`src/rtl/instr_loader_pkg.sv`:
```
// Shared opcode/funct constants, descriptor kinds and the CPU control decode
// used by both the instruction loader and the core's control unit.
package instr_loader_pkg;

  typedef enum logic [2:0] {
    K_LW   = 3'd0,
    K_SW   = 3'd1,
    K_BEQ  = 3'd2,
    K_ADDI = 3'd3,
    K_ADD  = 3'd4,
    K_SUB  = 3'd5,
    K_AND  = 3'd6,
    K_OR   = 3'd7
  } instr_kind_e;

  typedef enum logic [1:0] {
    S_IDLE   = 2'd0,
    S_ACCEPT = 2'd1,
    S_WRITE  = 2'd2,
    S_FINISH = 2'd3
  } loader_state_e;

  // BEQ uses 1100111 because that is what our core's decoder treats as BEQ.
  localparam logic [6:0] OP_LW    = 7'b0000011;
  localparam logic [6:0] OP_SW    = 7'b0100011;
  localparam logic [6:0] OP_BEQ   = 7'b1100111;
  localparam logic [6:0] OP_ADDI  = 7'b0010011;
  localparam logic [6:0] OP_RTYPE = 7'b0110011;

  localparam logic [2:0] F3_LW   = 3'b010;
  localparam logic [2:0] F3_SW   = 3'b010;
  localparam logic [2:0] F3_BEQ  = 3'b000;
  localparam logic [2:0] F3_ADDI = 3'b000;
  localparam logic [2:0] F3_ADD  = 3'b000;
  localparam logic [2:0] F3_SUB  = 3'b000;
  localparam logic [2:0] F3_AND  = 3'b111;
  localparam logic [2:0] F3_OR   = 3'b110;

  localparam logic [6:0] F7_BASE = 7'b0000000;
  localparam logic [6:0] F7_SUB  = 7'b0100000;

  typedef struct packed {
    logic       reg_write;
    logic       alu_src;
    logic       mem_read;
    logic       mem_write;
    logic       mem_to_reg;
    logic       branch;
    logic [1:0] alu_op;
  } ctrl_t;

  function automatic ctrl_t decode_ctrl(input logic [6:0] opcode);
    ctrl_t c;
    c = '0;
    case (opcode)
      OP_RTYPE: begin c.reg_write = 1'b1; c.alu_op = 2'b10; end
      OP_LW:    begin
        c.reg_write = 1'b1; c.alu_src = 1'b1; c.mem_read = 1'b1; c.mem_to_reg = 1'b1;
      end
      OP_SW:    begin c.alu_src = 1'b1; c.mem_write = 1'b1; end
      OP_BEQ:   begin c.branch = 1'b1; c.alu_op = 2'b01; end
      OP_ADDI:  begin c.reg_write = 1'b1; c.alu_src = 1'b1; end
      default:  ;
    endcase
    return c;
  endfunction

endpackage

```
`src/rtl/instr_loader_encoder.sv`:
```
// instr_encoder: combinational descriptor-to-instruction-word encoder,
// also reusable from testbenches.
module instr_encoder
  import instr_loader_pkg::*;
(
  input  instr_kind_e kind,
  input  logic [4:0]  rd,
  input  logic [4:0]  rs1,
  input  logic [4:0]  rs2,
  input  logic [11:0] imm,
  output logic [31:0] word
);

  always_comb begin
    word = '0;
    case (kind)
      K_LW:   word = {imm, rs1, F3_LW, rd, OP_LW};
      K_SW:   word = {imm[11:5], rs2, rs1, F3_SW, imm[4:0], OP_SW};
      // imm holds offset bits [12:1]: imm[11]=off[12], imm[10]=off[11]
      K_BEQ:  word = {imm[11], imm[9:4], rs2, rs1, F3_BEQ, imm[3:0], imm[10], OP_BEQ};
      K_ADDI: word = {imm, rs1, F3_ADDI, rd, OP_ADDI};
      K_ADD:  word = {F7_BASE, rs2, rs1, F3_ADD, rd, OP_RTYPE};
      K_SUB:  word = {F7_SUB, rs2, rs1, F3_SUB, rd, OP_RTYPE};
      K_AND:  word = {F7_BASE, rs2, rs1, F3_AND, rd, OP_RTYPE};
      K_OR:   word = {F7_BASE, rs2, rs1, F3_OR, rd, OP_RTYPE};
      default: word = '0;
    endcase
  end

endmodule

```
`src/rtl/instr_loader.sv`:
```
// instr_loader: accepts instruction descriptors, encodes them and writes
// them to instruction memory at consecutive word addresses.
//
// state    | meaning
// ---------+-----------------------------------------------------------
// S_IDLE   | waiting for start
// S_ACCEPT | in_ready high, waiting for a descriptor
// S_WRITE  | mem_we high for one cycle with encoded word
// S_FINISH | done pulse, then back to idle
module instr_loader
  import instr_loader_pkg::*;
#(
  parameter logic [31:0] BASE_ADDR = 32'h0000_0000,
  parameter int          DEPTH     = 64
) (
  input  logic        clk,
  input  logic        reset,
  input  logic        start,
  input  logic        in_valid,
  output logic        in_ready,
  input  logic        in_last,
  input  logic [2:0]  in_kind,
  input  logic [4:0]  in_rd,
  input  logic [4:0]  in_rs1,
  input  logic [4:0]  in_rs2,
  input  logic [11:0] in_imm,
  output logic        mem_we,
  output logic [31:0] mem_addr,
  output logic [31:0] mem_wdata,
  output logic        busy,
  output logic        done,
  output logic        overflow,
  output logic [7:0]  word_count
);

  loader_state_e state;
  logic          last_q;
  logic [31:0]   enc_word;
  logic [8:0]    count_next;
  logic          depth_hit;

  instr_encoder u_encoder (
    .kind (instr_kind_e'(in_kind)),
    .rd   (in_rd),
    .rs1  (in_rs1),
    .rs2  (in_rs2),
    .imm  (in_imm),
    .word (enc_word)
  );

  assign count_next = {1'b0, word_count} + 9'd1;
  assign depth_hit  = (count_next == 9'(DEPTH));

  always_ff @(posedge clk) begin
    if (reset) begin
      state      <= S_IDLE;
      in_ready   <= 1'b0;
      mem_we     <= 1'b0;
      mem_addr   <= BASE_ADDR;
      mem_wdata  <= '0;
      busy       <= 1'b0;
      done       <= 1'b0;
      overflow   <= 1'b0;
      word_count <= '0;
      last_q     <= 1'b0;
    end else begin
      case (state)
        S_IDLE: begin
          if (start) begin
            state      <= S_ACCEPT;
            in_ready   <= 1'b1;
            busy       <= 1'b1;
            word_count <= '0;
            overflow   <= 1'b0;
            mem_addr   <= BASE_ADDR;
          end
        end
        S_ACCEPT: begin
          if (in_valid) begin
            state     <= S_WRITE;
            in_ready  <= 1'b0;
            mem_we    <= 1'b1;
            mem_wdata <= enc_word;
            last_q    <= in_last;
          end
        end
        S_WRITE: begin
          mem_we     <= 1'b0;
          mem_addr   <= mem_addr + 32'd4;
          word_count <= count_next[7:0];
          if (last_q || depth_hit) begin
            state <= S_FINISH;
            done  <= 1'b1;
            if (!last_q) overflow <= 1'b1;
          end else begin
            state    <= S_ACCEPT;
            in_ready <= 1'b1;
          end
        end
        S_FINISH: begin
          state <= S_IDLE;
          done  <= 1'b0;
          busy  <= 1'b0;
        end
        default: state <= S_IDLE;
      endcase
    end
  end

endmodule

```
`config.mk`:
```
export PLATFORM = ihp-sg13g2
export DESIGN_NAME = instr_loader
export DESIGN_NICKNAME = d
export VERILOG_FILES = /design/src/rtl/instr_loader_pkg.sv /design/src/rtl/instr_loader_encoder.sv /design/src/rtl/instr_loader.sv
export SDC_FILE = /design/constraint.sdc
export NUM_CORES = 1
export LEC_CHECK = 0
export BUFFER_PORTS_ARGS = -buffer_cell sg13g2_buf_2
export CAP_MARGIN = 20
export CELL_PAD_IN_SITES_DETAIL_PLACEMENT = 0
export CELL_PAD_IN_SITES_GLOBAL_PLACEMENT = 2
export CORE_ASPECT_RATIO = 0.5
export CORE_MARGIN = 20
export CORE_UTILIZATION = 34
export DETAILED_ROUTE_END_ITERATION = 7
export GPL_TIMING_DRIVEN = 0
export PLACE_DENSITY_LB_ADDON = 0.2
export SETUP_SLACK_MARGIN = 0.3
export SYNTH_ARGS = -nofsm -noshare
export SYNTH_HDL_FRONTEND = slang
export SYNTH_HIERARCHICAL = 1
export SYNTH_SLANG_ARGS = --single-unit
```
`constraint.sdc`:
```
create_clock -name clk -period 1.66 [get_ports clk]
set_input_delay 0.415 -clock clk [delete_from_list [all_inputs] [get_ports clk]]
set_output_delay 0.415 -clock clk [all_outputs]
set_load 0.05 [all_outputs]
```
Word-level counts from Yosys, hierarchy flattened
Index checks and enable logic that the tools add are counted.
{ "totals": {"reg_bits": 80, "in_bits": 35} }
{ "op_classes": {"n_addsub": 2, "n_eq_ne": 16, "n_mux": 22, "n_reduce_logical": 16} }
{ "ops": {"columns": ["cell", "n"], "rows": [
  ["$pmux W32 S8", 1],
  ["$pmux W32 S2", 1],
  ["$add A32 B3 Y32 const B", 1],
  ["$mux W32", 1],
  ["$pmux W8 S2", 1],
  ["$eq A3 B3 Y1 const B", 4],
  ["$reduce_and A2 Y1", 6],
  ["$ne A2 B2 Y1 const B", 5],
  ["$add A8 B1 Y9 const B", 1],
  ["$eq A9 B7 Y1 const B", 1],
  ["$mux W1", 8],
  ["$mux W8", 1],
  ["$pmux W1 S2", 4],
  ["$pmux W2 S4", 1],
  ["$reduce_and A4 Y1", 2],
  ["$reduce_bool A2 Y1", 4],
  ["$eq A3 B2 Y1 const B", 2],
  ["$mux W2", 3],
  ["$eq A2 B2 Y1 const B", 2],
  ["$eq A3 B1 Y1 const B", 1],
  ["$logic_not A3 Y1", 1],
  ["$pmux W1 S3", 1],
  ["$reduce_bool A3 Y1", 1],
  ["$eq A2 B1 Y1 const B", 1],
  ["other kinds (2)", 2]
]} }

Depth between registers and ports, before layout
Gate-level depths: netlist of the first run.
{ "logic_depth": {"depth_word": 5, "mapped_depth": 7, "depth_no_buf": 5} }

By module
The synthesis of the first run kept the hierarchy.
{ "modules_own_cells": {"columns": ["mod", "n_inst", "cells_per_inst", "area_each_um2", "seq_area_each_um2"], "rows": [
  ["instr_loader", 1, 442, 7023.3, 3821.1],
  ["instr_encoder", 1, 94, 892.5, 0.0]
]} }

Worst setup path after synthesis of the first run
Ideal clock, no wire load.
{ "synth_timing": {"path_kind": "flip-flop to flip-flop", "from": "reg mem_addr[6]", "to": "reg mem_addr[25]", "setup_time_ps": 120, "t_arrival_ps": 1404, "slack_ps": 136, "stages_incl_launch_ff": 6, "period_less_slack_ps": 1524, "path_cell_list": "dfrbpq_1 > nand3_1 > nor4_2 > nand4_1 > a21o_1 > a21o_1"} }
{ "synth_between": {"elab_chain_cells": 2} }
{ "synth_lines": {"columns": ["element", "line", "text"], "rows": [
  ["from (decl)", "instr_loader.sv:28", "output logic [31:0] mem_addr,"],
  ["from (signal assigned)", "instr_loader.sv:89", "mem_addr <= mem_addr + 32'd4;"],
  ["$add A32 B3 Y32", "instr_loader.sv:89", null],
  ["$pmux W32 S2", "instr_loader.sv:67", "case (state)"]
]} }
No other way between the ends.
A chain may end at the register's enable or synchronous reset.

Worst setup path in the final report of the first run
{ "layout_timing": {"from": "reg mem_addr[13]", "to": "reg mem_addr[27]"} }
The elaborated chain is that of the path after synthesis.

==> results of run 1 <==
cells in the mapped netlist (all sizes together):
cell type	n	area [um^2]
tielo	2	14.52
and2	12	108.9
nand3	19	172.4
nand2b	12	114.3
dfrbpq	78	3821
nand4	18	196.0
mux2	9	163.3
a221oi	3	43.55
xor2	1	14.52
inv	22	119.8
and3	5	63.50
or3	2	25.40
o21ai	34	308.4
or2	2	18.14
tiehi	2	14.52
a21oi	75	680.4
nor4	7	87.09
nand3b	8	101.6
and4	2	29.03
nand2	98	714.9
buf	44	359.3
nor3	12	116.1
nor2	34	246.8
nor2b	14	130.6
a22oi	10	108.5
xnor2	2	29.03
a21o	9	114.3
worst reg2reg max path, stage delays in order, from the launching register on:
cell,delay (ps)
dfrbpq_2,210
nand3_1,130
nor4_2,220
buf_1,110
buf_1,60
buf_2,70
nand4_1,130
a21o_1,150
a21o_1,110
final timing paths:
check | from | end | slack [ps] | cells past startpoint
hold reg to reg | in_ready | in_ready | 290 | 2
hold / removal | in_rs1[4] | mem_wdata[19] | 290 | 3
setup reg to reg | mem_addr[13] | mem_addr[27] | 370 | 8
setup / recovery | mem_addr[13] | mem_addr[27] | 370 | 8
logic make-up (layout without fill, tap and decap cells):
group           after synthesis  count (layout)
mux                           9               9
simple gates                245             245
flops                        78              78
xor+xnor                      3               3
buf+inv                      66             252
compound gates              131             131
other cells                   4              83
power breakdown:
group	switching, W	internal, W
clock	0.000684	0.00153
combinational	0.000238	0.000129
sequential	0.0000134	0.00259
per-layer routing:
layer   up-vias  part of all wire (%)  GRT usage, %
Metal2     1882                    55         17.48
Metal1     2324                     -             -
Metal3       48                    44         11.56
Metal5        -                     0             0
Metal4        0                  0.98             0
through the flow:
step           instances  instance area (um^2)
6_report             801                 10860
5_1_grt              801                 10860
4_1_cts              795                 10730
3_5_place_dp         750                  9702
3_3_place_gp         718                  9469
2_1_floorplan        615                  8535
timing repair:
| action | in CTS | in global routing |
|---|---|---|
| gates resized for setup | 20 | 19 |
| setup endpoints to repair | 54 | 47 |
| pin swaps | 7 | 8 |
| setup buffers | 13 | 6 |
| hold buffers | 0 | 0 |
cell type report:
type	count	area [um^2]	area share [%]
plain buffers	44	366.5	3.373
clock buffers	30	843.7	7.766
clock inverters	2	10.89	0.1002
inverters	22	119.8	1.102
multi-input cells	388	3661	33.70
flip-flops and latches	78	3843	35.37
tie cells	83	602.4	5.544
repair buffers	154	1417	13.04
flip-flops by register name, indices dropped and copies added (netlist names):
name / count
mem_we: 1
in_ready: 1
mem_wdata: 32
last_q: 1
overflow: 1
word_count: 8
mem_addr: 30
done: 1
state: 2
busy: 1
==> summary.txt, run 1 <==
Layout
  – Final Util: 49.39%
  – Commonest non-fill, non-tap cell in the layout: buf_2
  – Share of post-route cells with drive strength above 1: 22.22%
  – Inserted Diodes: 0
  – Most frequent cells in the layout: buf_2, nand2_1, tiehi, buf_1, a21oi_1
  – Area Growth Syn to Fin: 37.24%
  – NumNets Final: 823
  – # fillers: 1,354

Timing
  – Max-slew violation count: 0
  – Max frequency: 772.3 MHz
  – Hold Vio Cnt, Final: 0
  – Layout Skew: 7.086 ps
  – Unrepaired setup endpoints after global routing: true
  – Pins over their fanout limit: 1
  – Worst setup margin: 365.2 ps
  – Min Clock Period, post-route: 1295 ps
  – Final period utilization: 78.00%
  – Worst slew pin tran: 266.5 ps
  – Setup TNS Final: 0 ps
  – Min Hold Slack: 285.4 ps
  – Final setup fails: 0
  – Max transition margin: 89.37%

Drt
  – DR iter-0 viols: 158
  – Wire per inst: 25.18 um
  – Metal4 WL: 197 um
  – DR vias: 4,254
  – Via/cell ratio: 5.311
  – WL Metal2: 11,130 um
  – Post-Route WL: 20,170 um
  – Pre-Repair DR Iteration Count: 7
  – Metal3 WL: 8841 um
  – Post-route ant nets: 0
  – DRC Markers: 0

Synth
  – Mapped cell area: 0.007916 mm^2
  – Largest family of logic cells by synthesized area: simple AND/OR/NAND/NOR gates
  – Fraction of the yosys area taken by sequential cells: 48.27%
  – Syn Area/Cell: 14.77 um^2
  – FF+latch count, synth: 78
  – Compound-cell area share of the yosys netlist: 15.86%
  – Syn Inst Count: 536
  – Synth warn: 4
  – Yosys cell types: 34
  – Simple-gate area share of the yosys netlist: 26.84%
  – Mux share of post-synthesis cell area: 2.063%
  – Post-synthesis xor/xnor area fraction: 0.5501%

CTS
  – Total CTS buffers: 17
  – Htree depth: 4
  – CTS tree: built
  – Later-pin clock latency in the skew report: 300 ps
  – Root buf cell: buf_8
  – Clock-pin slew on the worst setup and hold paths: 30 ps
  – Bufs on Longest Clock Path: 2
  – Clk sinks: 78

Worst setup path
  – Crit Path Max Fanout: 6
  – Critical path class: reg -> reg
  – Critical path cell sequence: nand3_1 > nor4_2 > buf_1 > buf_1 > buf_2 > nand4_1 > a21o_1 > a21o_1
  – Critical Path Max Stage Delay: 220 ps
  – CP top delay family: simple AND/OR/NAND/NOR gates
  – Worst path arrival time: 1480 ps
  – Critical path buffers and inverters: 3
  – Worst Setup Start Kind: flip-flop
  – Critical path's slowest cell: nor4_2
  – Critical Path End Type: flip-flop
  – WP data required: 1850 ps

Die
  – Die Area: 0.03783 mm^2
  – Die height: 147.9 um
  – Num ports: 112
  – Starting density of the core: 35.99%
  – Die width: 255.8 um
  – Total core area: 0.02200 mm^2
  – FP Rows: 27
  – Tap Count: 0

Place
  – GPL Wtd Cong: 0.5315
  – PortBufs: 103
  – DPL Wire Length: 15,390 um
  – Pre-CTS WS: -66.84 ps

Status
  – Failing checks: fanout limit
  – Status: complete, but fails checks

GRT
  – Antenna violations before repair: 0
  – Global Route Usage Sum: 7.087%
  – First-pass GRT wire length: 30,150 um
  – Pin count of the biggest net entering global routing: 17
  – Vias in the first global route: 4,420
  – Overflow after GRT: 0

Flow run
  – Max-cap violations: 0

Power
  – Leakage: 747.0 nW
  – Total power: 0.005191 W
  – Peak supply drop: 10.89 mV
  – Pwr Density: 477.7 mW/mm^2

Min path
  – Hold crit path type: in -> reg
Power figures use the tool's default switching activity.
==> run 2, diff against run 1 <==
--- a/config.mk
+++ b/config.mk
@@ -5,6 +5,7 @@
 export SDC_FILE = /design/constraint.sdc
 export NUM_CORES = 1
 export LEC_CHECK = 0
+export ABC_AREA = 1
 export BUFFER_PORTS_ARGS = -buffer_cell sg13g2_buf_2
 export CAP_MARGIN = 20
 export CELL_PAD_IN_SITES_DETAIL_PLACEMENT = 0
==> constraint.sdc (replaced) <==
create_clock -name clk -period 1.2 [get_ports clk]
set_input_delay 0.3 -clock clk [delete_from_list [all_inputs] [get_ports clk]]
set_output_delay 0.3 -clock clk [all_outputs]
set_load 0.05 [all_outputs]
==> run 2 against run 1 <==
  * The flow finishes with violations (fanout limit, setup timing)
  * Clock skew decreased by 2.7 ps
  * Via count up 12%
  * First-iteration DRC count increased by 85%
  * Die area down 4.8%
  * Largest cell class is now buffers
  * Highest routed layer unchanged
==> summary.txt, run 2 <==
Place
  – PortBufs: 103 (unchanged)
  – DPL Wire Length: 14,460 um (was 15,390 um)
  – Pre-CTS WS: -1548 ps (was -66.84 ps)
  – GPL Wtd Cong: 0.5088 (was 0.5315)

Timing
  – Min Clock Period, post-route: 2414 ps (was 1295 ps)
  – Max-slew violation count: 0 (unchanged)
  – Final period utilization: 201.2% (was 78.00%)
  – Worst setup margin: -1214 ps (was 365.2 ps)
  – Min Hold Slack: 207.5 ps (was 285.4 ps)
  – Worst slew pin tran: 266.6 ps (was 266.5 ps)
  – Max transition margin: 89.37% (about the same)
  – Layout Skew: 4.395 ps (was 7.086 ps)
  – Pins over their fanout limit: 1 (unchanged)
  – Final setup fails: 29 (was 0)
  – Hold Vio Cnt, Final: 0 (unchanged)
  – Unrepaired setup endpoints after global routing: true (unchanged)
  – Max frequency: 414.2 MHz (was 772.3 MHz)

Worst setup path
  – Worst path arrival time: 2600 ps (was 1480 ps)
  – Worst Setup Start Kind: flip-flop (unchanged)
  – FF-to-FF Start: mem_addr[3] (was mem_addr[13])
  – WP data required: 1380 ps (was 1850 ps)
  – Critical path's slowest cell: dfrbpq_2 (was nor4_2)
  – Critical Path Max Stage Delay: 190 ps (was 220 ps)
  – Critical Path End Type: flip-flop (unchanged)
  – Critical R2R Capture: mem_addr[10] (was mem_addr[27])
  – Critical path class: reg -> reg (unchanged)
  – R2r setup slk: -1210 ps (was 370 ps)
  – Worst path most repeated cell: buf_1
  – Worst R2R Path Depth: 29 (was 8)
  – Crit Path Max Fanout: 2 (was 6)

Min path
  – Hold crit path type: in -> reg (unchanged)
  – Worst Hold Path EP: mem_addr[5] (was mem_wdata[19])
  – Hold path depth: 3 (unchanged)
  – Hold_sp: reset (was in_rs1[4])

CTS
  – Bufs on Longest Clock Path: 2 (unchanged)
  – Root buf cell: buf_8 (unchanged)
  – Clock-pin slew on the worst setup and hold paths: 30 ps (about the same)
  – CTS Hold Bufs: 0 (unchanged)
  – Later-pin clock latency in the skew report: 300 ps (about the same)
  – Total CTS buffers: 17 (unchanged)
  – CTS tree: built (unchanged)
  – Clk sinks: 78 (unchanged)
  – Htree depth: 4 (unchanged)

Die
  – Num ports: 112 (unchanged)
  – Die height: 144.6 um (was 147.9 um)
  – Starting density of the core: 36.24% (was 35.99%)
  – Total core area: 0.02052 mm^2 (was 0.02200 mm^2)
  – Die width: 249.2 um (was 255.8 um)
  – Die Area: 0.03602 mm^2 (was 0.03783 mm^2)
  – FP Rows: 26 (was 27)
  – Tap Count: 0 (unchanged)

Power
  – Pwr Density: 582.4 mW/mm^2 (was 477.7 mW/mm^2)
  – Peak supply drop: 32.13 mV (was 10.89 mV)
  – Leakage: 547.5 nW (was 747.0 nW)

Drt
  – Post-route ant nets: 0 (unchanged)
  – DR vias: 4,754 (was 4,254)
  – Post-Route WL: 22,700 um (was 20,170 um)
  – Pre-Repair DR Iteration Count: 4 (was 7)
  – DRC Markers: 0 (unchanged)
  – DR iter-0 viols: 293 (was 158)
  – Via/cell ratio: 5.068 (was 5.311)
  – Wire per inst: 24.20 um (was 25.18 um)

Layout
  – NumNets Final: 960 (was 823)
  – Top Registers: mem_wdata (32), mem_addr (30), word_count (8) (unchanged)
  – Max FFs per register: 32 (unchanged)
  – # fillers: 936 (was 1,354)
  – FF/Latch Area: 0.003959 mm^2 (was 0.003843 mm^2)
  – Area Growth Syn to Fin: 94.07% (was 37.24%)
  – Inserted Diodes: 0 (unchanged)
  – Multi-input gate area in the final layout: 0.003351 mm^2 (was 0.003661 mm^2)
  – Most frequent cells in the layout: buf_1, buf_8, tiehi, dfrbpq_2, inv_1 (was buf_2, nand2_1, tiehi, buf_1, a21oi_1)
  – Commonest non-fill, non-tap cell in the layout: buf_1 (was buf_2)
  – Share of post-route cells with drive strength above 1: 43.39% (was 22.22%)
  – Top reg by flops: mem_wdata (unchanged)

Synth
  – FF+latch count, synth: 78 (unchanged)
  – Post-synth top area share: 51.38% (was 48.27%)
  – Syn Area/Cell: 14.30 um^2 (was 14.77 um^2)
  – Synth warn: 4 (unchanged)
  – Synth top cells by count: a21oi_1, dfrbpq_1, inv_1, nand2_1, o21ai_1 (was nand2_1, dfrbpq_1, a21oi_1, buf_1)
  – Mapped cell area: 0.007437 mm^2 (was 0.007916 mm^2)
  – Synth top area cells: dfrbpq_1, a21oi_1, nand2_1 (was dfrbpq_1, nand2_1, a21oi_1)
  – Leading area contributor after synthesis: dfrbpq_1 (unchanged)
  – Syn Inst Count: 520 (was 536)
  – Most common cell in the netlist: a21oi_1 (was nand2_1)
  – Yosys cell types: 24 (was 34)
  – Ys flop type: dfrbpq_1 (unchanged)
  – Fraction of the yosys area taken by sequential cells: 51.38% (was 48.27%)

GRT
  – First-pass GRT wire length: 33,330 um (was 30,150 um)
  – Overflow after GRT: 0 (unchanged)
  – Global Route Usage Sum: 8.059% (was 7.087%)
  – Vias in the first global route: 4,820 (was 4,420)
  – Pin count of the biggest net entering global routing: 17 (unchanged)
  – Antenna violations before repair: 0 (unchanged)

Status
  – Status: complete, but fails checks (unchanged)
  – Failing checks: fanout limit, setup timing (was fanout limit)

Flow run
  – Max-cap violations: 0 (unchanged)
[run 2: cell types whose count changed after synthesis, sizes merged, moves of 8 or more]
cell / previous run / this run
inv: 22 / 77
nand2: 98 / 75
nand3: 19 / 32
nand4: 18 / 5
o21ai: 34 / 47
and2: 12 / 1
a21oi: 75 / 85
buf: 44 / 34
nor3: 12 / 22
a21o: 9 / 0
mux2: 9 / 0
nor2: 34 / 26
[run 2: per-stage QoR]
| step | util, % | std cells | power [W] | area, um^2 | TNS [ps] |
|---|---|---|---|---|---|
| finish | 70.34 | 938 | 0.008405 | 14430 | -19040 |
| global route | 70.34 | 938 | 0.008661 | 14430 | -22950 |
| CTS | 65.36 | 889 | 0.008178 | 13410 | -18610 |
| detailed placement | 45.37 | 727 | 0.004572 | 9310 | -31000 |
| global placement | 44.48 | 702 | 0.004536 | 9128 | -18890 |
| floorplan | - | 599 | 0.004288 | 8194 | -12920 |
[run 2: worst max-delay path: cells and delay by family (launching register included)]
| family | cells | cell delay [ps] |
|---|---|---|
| compound gates | 1 | 90 |
| simple gates | 5 | 500 |
| flops | 1 | 190 |
| buf+inv | 23 | 1540 |
[run 2: repair_timing]
action                     CTS  global route
resized for setup          369            85
setup buffers              130            49
pin swaps                   54            48
setup endpoints to repair  151           152
[run 2: layer usage]
metal | track usage (%) | vias up | wire, um
Metal2 | 21.22 | 2133 | 13060
Metal5 | 0 | - | 0
Metal4 | 0.1446 | 0 | 788
Metal1 | - | 2496 | -
Metal3 | 11.90 | 125 | 8849
[run 2: report_power, final]
part / switching (W) / total, W / internal (W)
clock: 0.000961 / 0.00308 / 0.00212
combinational: 0.000729 / 0.00155 / 0.000821
sequential: 0.0000615 / 0.00377 / 0.00371
[run 2: cells by family (layout without fill, tap and decap cells)]
kind of cell           Yosys count  after routing  synth area share, %
buffers and inverters          111            450                9.271
and+or+nand+nor                192            192                22.35
other                            4             83               0.3903
AOI/OAI and AO/OA              135            135                16.61
DFF                             78             78                51.38
[run 2: final cells by class]
type                            count  share of cell area (%)
Timing Repair Buffer              307                   31.77
Clock inverter                      2                 0.07542
Tie cell                           83                   4.173
Sequential cell                    78                   27.43
Multi-Input combinational cell    327                   23.22
Inverter                           77                   3.206
Buffer                             34                   4.287
Clock buffer                       30                   5.845
[run 2: worst max-delay path by stage]
stage	from	endpoint	slack, ps	cells past startpoint
CTS	mem_addr[2]	mem_addr[31]	-1080	17
finish	mem_addr[3]	mem_addr[10]	-1210	29
detailed placement	mem_addr[2]	mem_addr[31]	-1550	15
global placement	mem_addr[2]	mem_addr[31]	-1490	14
floorplan	mem_addr[2]	mem_addr[31]	-1110	14
global route	mem_addr[3]	mem_addr[10]	-1340	29
==> run 3, diff against run 2 <==
--- a/config.mk
+++ b/config.mk
@@ -15,7 +15,7 @@
 export CORE_UTILIZATION = 34
 export DETAILED_ROUTE_END_ITERATION = 7
 export GPL_TIMING_DRIVEN = 0
-export PLACE_DENSITY_LB_ADDON = 0.2
+export PLACE_DENSITY = 0.89
 export SETUP_SLACK_MARGIN = 0.3
 export SYNTH_ARGS = -nofsm -noshare
 export SYNTH_HDL_FRONTEND = slang
==> run 3 against run 2 <==
  * Sequential power hardly changed
  * Count of clock-buffer cells in the layout stayed put
  * Critical endpoint is now mem_addr[5]
  * Highest routed layer is now Metal5
  * Clock skew is 4.4 ps higher
  * Routed wire length is 15% higher
  * Register-to-register slack worse by 350 ps
  * The run still ends with fanout limit, setup timing unresolved
  * Via count is 11% higher
  * Worst setup slack worse by 350 ps
  * Core utilization is 1.7 points higher
  * Global-route usage is 0.22 points higher
  * Critical path depth is 5 higher
  * Fmax is 13% lower
  * Largest power group unchanged
==> summary.txt, run 3 (same netlist as run 2, synthesis figures left out) <==
Status
  – Status: complete, but fails checks (unchanged)
  – Failing checks: fanout limit, setup timing (unchanged)

Timing
  – Hold Vio Cnt, Final: 0 (unchanged)
  – Max transition margin: 89.98% (was 89.37%)
  – Worst setup margin: -1567 ps (was -1214 ps)
  – Max frequency: 361.3 MHz (was 414.2 MHz)
  – Worst slew pin tran: 251.2 ps (was 266.6 ps)
  – Setup TNS Final: -28,050 ps (was -19,040 ps)
  – Min Hold Slack: 204.6 ps (was 207.5 ps)
  – Pins over their fanout limit: 1 (unchanged)
  – Unrepaired setup endpoints after global routing: true (unchanged)
  – Final period utilization: 230.6% (was 201.2%)
  – Layout Skew: 8.838 ps (was 4.395 ps)
  – Min Clock Period, post-route: 2767 ps (was 2414 ps)
  – Final setup fails: 37 (was 29)
  – Max-slew violation count: 0 (unchanged)

Worst setup path
  – WP data required: 1380 ps (about the same)
  – Worst path most repeated cell: buf_1 (unchanged)
  – Critical path's slowest cell: dfrbpq_2 (unchanged)
  – Critical Path Max Stage Delay: 190 ps (about the same)
  – CP top delay family: buffers and inverters (unchanged)
  – Worst path arrival time: 2950 ps (was 2600 ps)
  – R2r setup slk: -1570 ps (was -1210 ps)
  – Critical Path End Type: flip-flop (unchanged)
  – Worst Setup Start Kind: flip-flop (unchanged)
  – Critical path buffers and inverters: 30 (was 23)
  – Critical path class: reg -> reg (unchanged)
  – Crit Path Max Fanout: 2 (unchanged)

Layout
  – Share of post-route cells with drive strength above 1: 42.28% (was 43.39%)
  – Commonest non-fill, non-tap cell in the layout: buf_1 (unchanged)
  – Final Non-Filler Cells: 991 (was 938)
  – Most frequent cells in the layout: buf_1, buf_8, buf_2, tiehi, dfrbpq_2 (was buf_1, buf_8, tiehi, dfrbpq_2, inv_1)
  – Top reg by flops: mem_wdata (unchanged)
  – Top Registers: mem_wdata (32), mem_addr (30), word_count (8) (unchanged)
  – Area Growth Syn to Fin: 98.76% (was 94.07%)
  – Max FFs per register: 32 (unchanged)
  – Final Util: 72.03% (was 70.34%)
  – Inserted Diodes: 0 (unchanged)
  – NumNets Final: 1,013 (was 960)

Die
  – Tap Count: 0 (unchanged)
  – FP Rows: 26 (unchanged)
  – Starting density of the core: 36.24% (unchanged)
  – Die height: 144.6 um (unchanged)
  – Total core area: 0.02052 mm^2 (unchanged)
  – Die Area: 0.03602 mm^2 (unchanged)
  – Num ports: 112 (unchanged)
  – Die width: 249.2 um (unchanged)

Drt
  – Post-route ant nets: 0 (unchanged)
  – Post-Route WL: 26,140 um (was 22,700 um)
  – WL Metal2: 14,220 um (was 13,060 um)
  – Via/cell ratio: 5.324 (was 5.068)
  – Wire per inst: 26.38 um (was 24.20 um)
  – Pre-Repair DR Iteration Count: 5 (was 4)
  – DR vias: 5,276 (was 4,754)
  – DR iter-0 viols: 381 (was 293)
  – Metal3 WL: 9542 um (was 8849 um)
  – Metal4 WL: 2373 um (was 788 um)
  – DRC Markers: 0 (unchanged)

Place
  – Pre-CTS WS: -1565 ps (was -1548 ps)
  – Placed Cells: 727 (unchanged)
  – DPL Wire Length: 14,500 um (was 14,460 um)
  – PortBufs: 103 (unchanged)
  – GPL Wtd Cong: 0.5224 (was 0.5088)

Flow run
  – Max-cap violations: 0 (unchanged)

GRT
  – Antenna violations before repair: 0 (unchanged)
  – First-pass GRT wire length: 34,300 um (was 33,330 um)
  – Overflow after GRT: 0 (unchanged)
  – Pin count of the biggest net entering global routing: 17 (unchanged)
  – Global Route Usage Sum: 8.282% (was 8.059%)
  – Vias in the first global route: 4,947 (was 4,820)

CTS
  – CTS tree: built (unchanged)
  – CTS Hold Bufs: 0 (unchanged)
  – Clk sinks: 78 (unchanged)
  – Clock-pin slew on the worst setup and hold paths: 30 ps (about the same)
  – Htree depth: 4 (unchanged)
  – Root buf cell: buf_8 (unchanged)
  – Total CTS buffers: 17 (unchanged)
  – Bufs on Longest Clock Path: 2 (unchanged)
  – Later-pin clock latency in the skew report: 300 ps (about the same)

Min path
  – Hold crit path type: in -> reg (unchanged)

Power
  – Peak supply drop: 8.620 mV (was 32.13 mV)
  – Leakage: 534.6 nW (was 547.5 nW)
  – Pwr Density: 576.1 mW/mm^2 (was 582.4 mW/mm^2)
[run 3: cell count changes in the layout (fill, tap and decap cells not counted), moves of 2 or more]
cell     previous run  this run
inv_1              63        61
a21oi_1            32        43
buf_8              98        93
inv_2              12        16
buf_1             164       199
buf_2              61        81
nor3_2             15        18
buf_4               6         8
inv_4               4         2
a21oi_2            53        42
nor3_1              7         4
[run 3: path summary, 6_finish.rpt]
kind / from / to / cells past startpoint
setup reg to reg: mem_addr[3] / mem_addr[5] / 34
hold reg to reg: mem_wdata[25] / mem_wdata[25] / 2
setup / recovery: mem_addr[3] / mem_addr[5] / 34
hold / removal: in_rs1[1] / mem_wdata[16] / 3
[run 3: cell type report]
class | instances | area (um^2)
timing repair buffer | 360 | 4973
clock buffer | 30 | 843.7
sequential | 78 | 3961
multi-input combinational | 327 | 3309
buffer | 34 | 622.3
clock inverter | 2 | 10.89
inverter | 77 | 459.0
fill | 892 | 5739
tie | 83 | 602.4
[run 3: where the power goes]
| group | internal [W] | switching [W] |
|---|---|---|
| clock | 0.00212 | 0.000988 |
| combinational | 0.000873 | 0.000760 |
| sequential | 0.00371 | 0.0000607 |
| total | 0.00671 | 0.00181 |
[run 3: metrics by stage]
| stage | power, W | area [um^2] |
|---|---|---|
| 6_report | 0.008515 | 14780 |
| 5_1_grt | 0.008749 | 14780 |
| 4_1_cts | 0.008272 | 13800 |
| 3_5_place_dp | 0.004577 | 9310 |
| 3_3_place_gp | 0.004531 | 9128 |
| 2_1_floorplan | 0.004288 | 8194 |
[run 3: worst reg2reg max path: cells and delay by family, from the launching register on]
kind | cells | stage delay (ps)
AOI/OAI and AO/OA | 1 | 110
buffers and inverters | 30 | 2090
DFF | 1 | 190
and+or+nand+nor | 3 | 280
[run 3: what timing repair did]
action | 4_1_cts | 5_1_grt
setup buffers | 174 | 58
setup endpoints to repair | 152 | 148
resized for setup | 373 | 90
pin swaps | 40 | 40
[run 3: routing by layer]
metal	global-route usage, %	share of wire [%]	up-vias
Metal1	-	-	2601
Metal2	22.26	54	2393
Metal3	11.72	36	280
Metal4	0.3495	9.1	2
Metal5	0	0.027	-
